File: src/rtl/instruction_loader_pkg.sv
// Shared constants for the instruction loader: FSM encoding, word geometry, default end marker.
// Pure declarations; no timing or flow control of its own.
package loader_pkg;

  localparam logic [1:0] ST_IDLE = 2'd0;
  localparam logic [1:0] ST_LOAD = 2'd1;
  localparam logic [1:0] ST_DONE = 2'd2;

  localparam int BYTES_PER_WORD = 4;

  localparam logic [31:0] DEFAULT_HALT_WORD = 32'hFFFF_FFFF;

endpackage

File: src/rtl/instruction_loader_if.sv
// Byte-stream in / block-RAM write port out bundle; master drives the stream, slave is the loader.
// Strobe-only stream (no ready): the loader must take a byte every rx_valid cycle.
interface instruction_loader_if #(
  parameter int ADDR_W = 8,
  parameter int DATA_W = 32
);
  logic              start;
  logic [7:0]        rx_data;
  logic              rx_valid;
  logic              wea;
  logic [ADDR_W-1:0] addra;
  logic [DATA_W-1:0] dina;
  logic              busy;
  logic              done;
  logic              full;
  logic [ADDR_W:0]   word_count;

  modport master (
    output start, rx_data, rx_valid,
    input  wea, addra, dina, busy, done, full, word_count
  );

  modport slave (
    input  start, rx_data, rx_valid,
    output wea, addra, dina, busy, done, full, word_count
  );
endinterface

File: src/rtl/instruction_loader_byte_packer.sv
// Big-endian byte-to-word packer; word_vld is combinational with the 4th byte (zero added latency).
// No backpressure: every byte_vld cycle consumes a byte.
module byte_packer
  import loader_pkg::*;
(
  input  logic        clk,
  input  logic        rst,
  input  logic        clr,
  input  logic        byte_vld,
  input  logic [7:0]  byte_dat,
  output logic        word_vld,
  output logic [31:0] word
);

  localparam logic [1:0] LAST_IDX = 2'(BYTES_PER_WORD - 1);

  logic [23:0] sr_q, sr_d;
  logic [1:0]  idx_q, idx_d;

  always_comb begin
    sr_d  = sr_q;
    idx_d = idx_q;
    if (clr) begin
      sr_d  = '0;
      idx_d = '0;
    end else if (byte_vld) begin
      sr_d  = {sr_q[15:0], byte_dat};
      idx_d = idx_q + 2'd1;
    end
  end

  always_ff @(posedge clk) begin
    if (rst) begin
      sr_q  <= '0;
      idx_q <= '0;
    end else begin
      sr_q  <= sr_d;
      idx_q <= idx_d;
    end
  end

  assign word_vld = byte_vld && (idx_q == LAST_IDX);
  assign word     = {sr_q, byte_dat};

endmodule

File: src/rtl/instruction_loader.sv
// Fills instruction memory from a byte stream; write strobe one cycle after each 4th byte.
// No backpressure; bytes arriving in the final (halt/full) write cycle or outside LOAD are dropped.
module instruction_loader
  import loader_pkg::*;
#(
  parameter int          ADDR_W    = 8,
  parameter int          DATA_W    = 32,
  parameter logic [31:0] HALT_WORD = DEFAULT_HALT_WORD
) (
  input logic               clka,
  input logic               rsta,
  instruction_loader_if.slave bus
);

  localparam logic [ADDR_W-1:0] LAST_ADDR = '1;
  localparam logic [ADDR_W-1:0] ONE_A     = 1;
  localparam logic [ADDR_W:0]   ONE_C     = 1;

  logic [1:0]        state_q, state_d;
  logic              wea_q, wea_d;
  logic [ADDR_W-1:0] addra_q, addra_d;
  logic [DATA_W-1:0] dina_q, dina_d;
  logic              busy_q, busy_d;
  logic              done_q, done_d;
  logic              full_q, full_d;
  logic [ADDR_W:0]   cnt_q, cnt_d;

  logic        begin_load;
  logic        write_ends;
  logic        byte_take;
  logic        word_vld;
  logic [31:0] word;

  // The write cycle that ends the load also blocks new bytes, so nothing
  // half-assembled survives into DONE.
  always_comb begin
    begin_load = (state_q != ST_LOAD) && bus.start;
    write_ends = wea_q && ((dina_q == HALT_WORD) || (addra_q == LAST_ADDR));
    byte_take  = (state_q == ST_LOAD) && bus.rx_valid && !write_ends;
  end

  byte_packer u_packer (
    .clk      (clka),
    .rst      (rsta),
    .clr      (begin_load),
    .byte_vld (byte_take),
    .byte_dat (bus.rx_data),
    .word_vld (word_vld),
    .word     (word)
  );

  always_comb begin
    state_d = state_q;
    wea_d   = 1'b0;
    addra_d = addra_q;
    dina_d  = dina_q;
    busy_d  = busy_q;
    done_d  = done_q;
    full_d  = full_q;
    cnt_d   = cnt_q;
    if (begin_load) begin
      state_d = ST_LOAD;
      addra_d = '0;
      cnt_d   = '0;
      busy_d  = 1'b1;
      done_d  = 1'b0;
      full_d  = 1'b0;
    end else if (state_q == ST_LOAD) begin
      if (wea_q) begin
        addra_d = addra_q + ONE_A;
        cnt_d   = cnt_q + ONE_C;
      end
      if (write_ends) begin
        state_d = ST_DONE;
        busy_d  = 1'b0;
        done_d  = 1'b1;
        full_d  = (dina_q != HALT_WORD);
      end else if (word_vld) begin
        wea_d  = 1'b1;
        dina_d = DATA_W'(word);
      end
    end
  end

  always_ff @(posedge clka) begin
    if (rsta) begin
      state_q <= ST_IDLE;
      wea_q   <= 1'b0;
      addra_q <= '0;
      dina_q  <= '0;
      busy_q  <= 1'b0;
      done_q  <= 1'b0;
      full_q  <= 1'b0;
      cnt_q   <= '0;
    end else begin
      state_q <= state_d;
      wea_q   <= wea_d;
      addra_q <= addra_d;
      dina_q  <= dina_d;
      busy_q  <= busy_d;
      done_q  <= done_d;
      full_q  <= full_d;
      cnt_q   <= cnt_d;
    end
  end

  assign bus.wea        = wea_q;
  assign bus.addra      = addra_q;
  assign bus.dina       = dina_q;
  assign bus.busy       = busy_q;
  assign bus.done       = done_q;
  assign bus.full       = full_q;
  assign bus.word_count = cnt_q;

endmodule

File: src/flat_wrapper.sv
// flat-port wrapper written by rule: the top's interface ports become plain ports
module instruction_loader_flat import loader_pkg::*;
#(
  parameter int          ADDR_W    = 8,
  parameter int          DATA_W    = 32,
  parameter logic [31:0] HALT_WORD = DEFAULT_HALT_WORD
)
  (clka, rsta, bus_start, bus_rx_data, bus_rx_valid, bus_wea, bus_addra, bus_dina, bus_busy, bus_done, bus_full, bus_word_count);
  instruction_loader_if #(.ADDR_W(ADDR_W), .DATA_W(DATA_W)) bus_i ();
  input logic clka;
  input logic rsta;
  input wire logic [$bits(bus_i.start)-1:0] bus_start;
  input wire logic [$bits(bus_i.rx_data)-1:0] bus_rx_data;
  input wire logic [$bits(bus_i.rx_valid)-1:0] bus_rx_valid;
  output wire logic [$bits(bus_i.wea)-1:0] bus_wea;
  output wire logic [$bits(bus_i.addra)-1:0] bus_addra;
  output wire logic [$bits(bus_i.dina)-1:0] bus_dina;
  output wire logic [$bits(bus_i.busy)-1:0] bus_busy;
  output wire logic [$bits(bus_i.done)-1:0] bus_done;
  output wire logic [$bits(bus_i.full)-1:0] bus_full;
  output wire logic [$bits(bus_i.word_count)-1:0] bus_word_count;
  assign bus_i.start = bus_start;
  assign bus_i.rx_data = bus_rx_data;
  assign bus_i.rx_valid = bus_rx_valid;
  assign bus_wea = bus_i.wea;
  assign bus_addra = bus_i.addra;
  assign bus_dina = bus_i.dina;
  assign bus_busy = bus_i.busy;
  assign bus_done = bus_i.done;
  assign bus_full = bus_i.full;
  assign bus_word_count = bus_i.word_count;
  instruction_loader #(.ADDR_W(ADDR_W), .DATA_W(DATA_W), .HALT_WORD(HALT_WORD)) u_core (.clka(clka), .rsta(rsta), .bus(bus_i));
endmodule
File: config.mk
export PLATFORM = asap7
export DESIGN_NAME = instruction_loader_flat
export DESIGN_NICKNAME = d
export VERILOG_FILES = /design/src/rtl/instruction_loader_pkg.sv /design/src/rtl/instruction_loader_if.sv /design/src/rtl/instruction_loader_byte_packer.sv /design/src/rtl/instruction_loader.sv /design/src/flat_wrapper.sv
export SDC_FILE = /design/constraint.sdc
export NUM_CORES = 1
export LEC_CHECK = 0
export BUFFER_PORTS_ARGS = -buffer_cell BUFx2_ASAP7_75t_R
export CAP_MARGIN = 20
export CORE_MARGIN = 0.5
export CORE_UTILIZATION = 30
export CORNER = BC
export DETAILED_ROUTE_END_ITERATION = 10
export PLACE_DENSITY = 0.55
export SYNTH_ARGS = -nofsm -noshare
export SYNTH_HDL_FRONTEND = slang
export SYNTH_SLANG_ARGS = --single-unit
File: constraint.sdc
# times in ps, capacitances in fF
create_clock -name clka -period 330 [get_ports clka]
set_input_delay 82.5 -clock clka [delete_from_list [all_inputs] [get_ports clka]]
set_output_delay 82.5 -clock clka [all_outputs]
set_load 10 [all_outputs]
==> impl_metrics.json <==
{
  "ctsHoldBuffers": 0,
  "clock_latency_ps": 49,
  "finalHoldViolCount": 0,
  "place_hpwl_microns": 677.7,
  "finalCritPeriodShare_pct": 80.62,
  "fmax_mhz": 3759,
  "cts.clk_slew.worst_paths_ps": 21,
  "fp.dieH_microns": 13.79,
  "area_growth_pct": 16.81,
  "syn-mean-instance-area_sq_um": 0.1285,
  "via_count": 3366,
  "drt_pass1_iterations": 4,
  "r2r_cells": 7,
  "drv_slew": 0,
  "p_int_mw": 0.5507,
  "synth_top_cell_area_share_pct": 46.93,
  "core-area_sq_um": 161.7,
  "drive_gt1_share_pct": 36.94,
  "synth_top_area_cell": "DFFHQNx1",
  "rows": 47,
  "slew_headroom_pct": 52.73,
  "tns_ps": 0,
  "yosysWarnings": 1,
  "initial_core_util_pct": 30.36,
  "multiInputGateArea_sq_um": 20.21,
  "fin_util_pct": 35.46,
  "hp-class": "flop to flop",
  "pre_cts_slack_ps": 64.58,
  "die_area_sq_um": 190.2,
  "sw_frac_of_total_pct": 23.64,
  "overflow": 0,
  "die_w_microns": 13.79,
  "fin_crit_ps": 266.0,
  "required_ps": 370,
  "finalPower_mw": 0.7212,
  "post_drt_via_cell_ratio": 6.257,
  "cts_root_buffer": "BUFx4",
  "syn-cell-area_sq_um": 49.09,
  "whs_path_depth": 1,
  "grt_pass1_wl_mm": 1.566,
  "n_fill_cell": 825,
  "postCtsResizedCells": 0,
  "worst_slack_ps": 63.95,
  "worst_pin_slew_ps": 151.3,
  "cts_sinks": 79,
  "power_per_cell_area_nw_per_um2": 12580,
  "netlist_instances": 382,
  "p_leak_nw": 36.40,
  "setup_viol": 0,
  "clk_path_buf_depth": 2,
  "drc": 0,
  "fin_nets": 451,
  "numCtsBuffers": 9,
  "grt_usage_pct": 6.483,
  "portBuffers": 64,
  "antenna_cells": 0,
  "gp_congestion": 0.5345,
  "ir_worst_vdd_mv": 3.574,
  "layout_common_cells": "INVx1, DFFHQNx1, BUFx2",
  "rsz0062_at_grt": "no",
  "critPathArrivalTime_ps": 306,
  "max_cap_violations": 0,
  "crit_type": "flop to flop",
  "ys_types": 20,
  "status": "finished, final reports clean",
  "crit_path_max_fanout": 16,
  "synth-seq-cells": 79,
  "grt_max_degree": 37,
  "io_pins": 65,
  "power_switching_mw": 0.1705,
  "synthTopCellsByArea": "DFFHQNx1, OA211x2, INVx1",
  "cts_setup_buffers": 0,
  "ys_seq_area_share_pct": 46.93,
  "drt_iter0_drc": 89,
  "antenna_left": 0,
  "h-tree-depth": 3,
  "power_frac_comb_pct": 7.1,
  "layout_commonest_cell": "INVx1",
  "skew_ps": 4.460,
  "routedWlPerCell_microns": 1.781,
  "regArea_sq_um": 23.04,
  "routed_wl_microns": 958,
  "cp-end-kind": "flop",
  "cp-start-kind": "flop",
  "power_frac_clock_pct": 40.8,
  "pwr-share-seq_pct": 52.1,
  "synth_nets": 394,
  "grt_pass1_vias": 3219,
  "cts_tree": "built"
}
## layout make-up
class,count,area share (%)
sequential,79,40.17
inverter,88,6.712
clock inverter,2,0.3305
clock buffer,14,3.509
timing repair buffer,70,9.255
tap,94,4.780
multi-input combinational,191,35.24
## registers in the layout, summed over array words and instances (netlist names)
name / flops
u_core.bus.wea: 1
u_core.u_packer.sr_q: 24
u_core.bus.dina: 32
u_core.state_q: 1
u_core.bus.addra: 8
u_core.u_packer.idx_q: 2
u_core.bus.busy: 1
u_core.bus.full: 1
u_core.bus.word_count: 9
## cells by family after synthesis
group / share of synthesized area (%)
AOI/OAI and AO/OA: 23.28
xor gates and xnor gates: 1.307
buffers and inverters: 11.91
DFF: 46.93
and+or+nand+nor: 16.57
## power by group through the flow
stage / clock (mW) / combinational, mW / sequential, mW
after floorplan: 0 / 0.0445 / 0.388
after global placement: 0 / 0.0511 / 0.390
after detailed placement: 0 / 0.0512 / 0.390
after CTS: 0.299 / 0.0514 / 0.376
after global routing: 0.310 / 0.0541 / 0.376
final: 0.295 / 0.0510 / 0.376
## per-layer routing
metal | track usage [%] | wire, microns | up-vias
M1 | - | - | 1372
M2 | 14.71 | 412 | 1800
M3 | 12.19 | 454 | 157
M4 | 2.656 | 63 | 37
M5 | 2.248 | 28 | 0
M6 | 0 | 0 | 0
M7 | 0 | 0 | -
## worst paths after layout
| kind | startpoint | to | slack, ps |
|---|---|---|---|
| max | u_core.bus.dina[20] | u_core.u_packer.sr_q[5] | 64 |
| min | u_core.state_q[1] | u_core.state_q[1] | 43 |
| max reg2reg | u_core.bus.dina[20] | u_core.u_packer.sr_q[5] | 64 |
| min reg2reg | u_core.state_q[1] | u_core.state_q[1] | 43 |
## metrics by stage
stage / instance area [sq um] / cells / hold slack (ps)
4_1_cts: 57.34 / 538 / 43.26
2_1_floorplan: 49.09 / 382 / 40.65
6_report: 57.34 / 538 / 42.68
5_1_grt: 57.34 / 538 / 44.13
3_5_place_dp: 55.14 / 522 / 43.19
3_3_place_gp: 55.14 / 522 / 42.02
## worst max-delay path, stage by stage, from the launching register on
cell      delay [ps]
DFFHQNx1          46
OR4x1             30
OR5x1             36
OR4x1             36
AO22x2            38
BUFx3             32
NAND2x1           12
OA211x2           20
## synthesized netlist by cell type
cell and number:
BUFx2 17, OR4x1 8, BUFx6f 2, BUFx4f 1
AND2x2 6, OR3x1 14, OR2x2 7, AOI21x1 5
NAND2x1 32, DFFHQNx1 79, AND3x1 15, XNOR2x2 4
OR5x1 6, OA211x2 59, INVx1 88, OAI21x1 32
NOR2x2 1, BUFx3 4, AO22x2 1, AO21x1 1
Power figures use the tool's default switching activity.
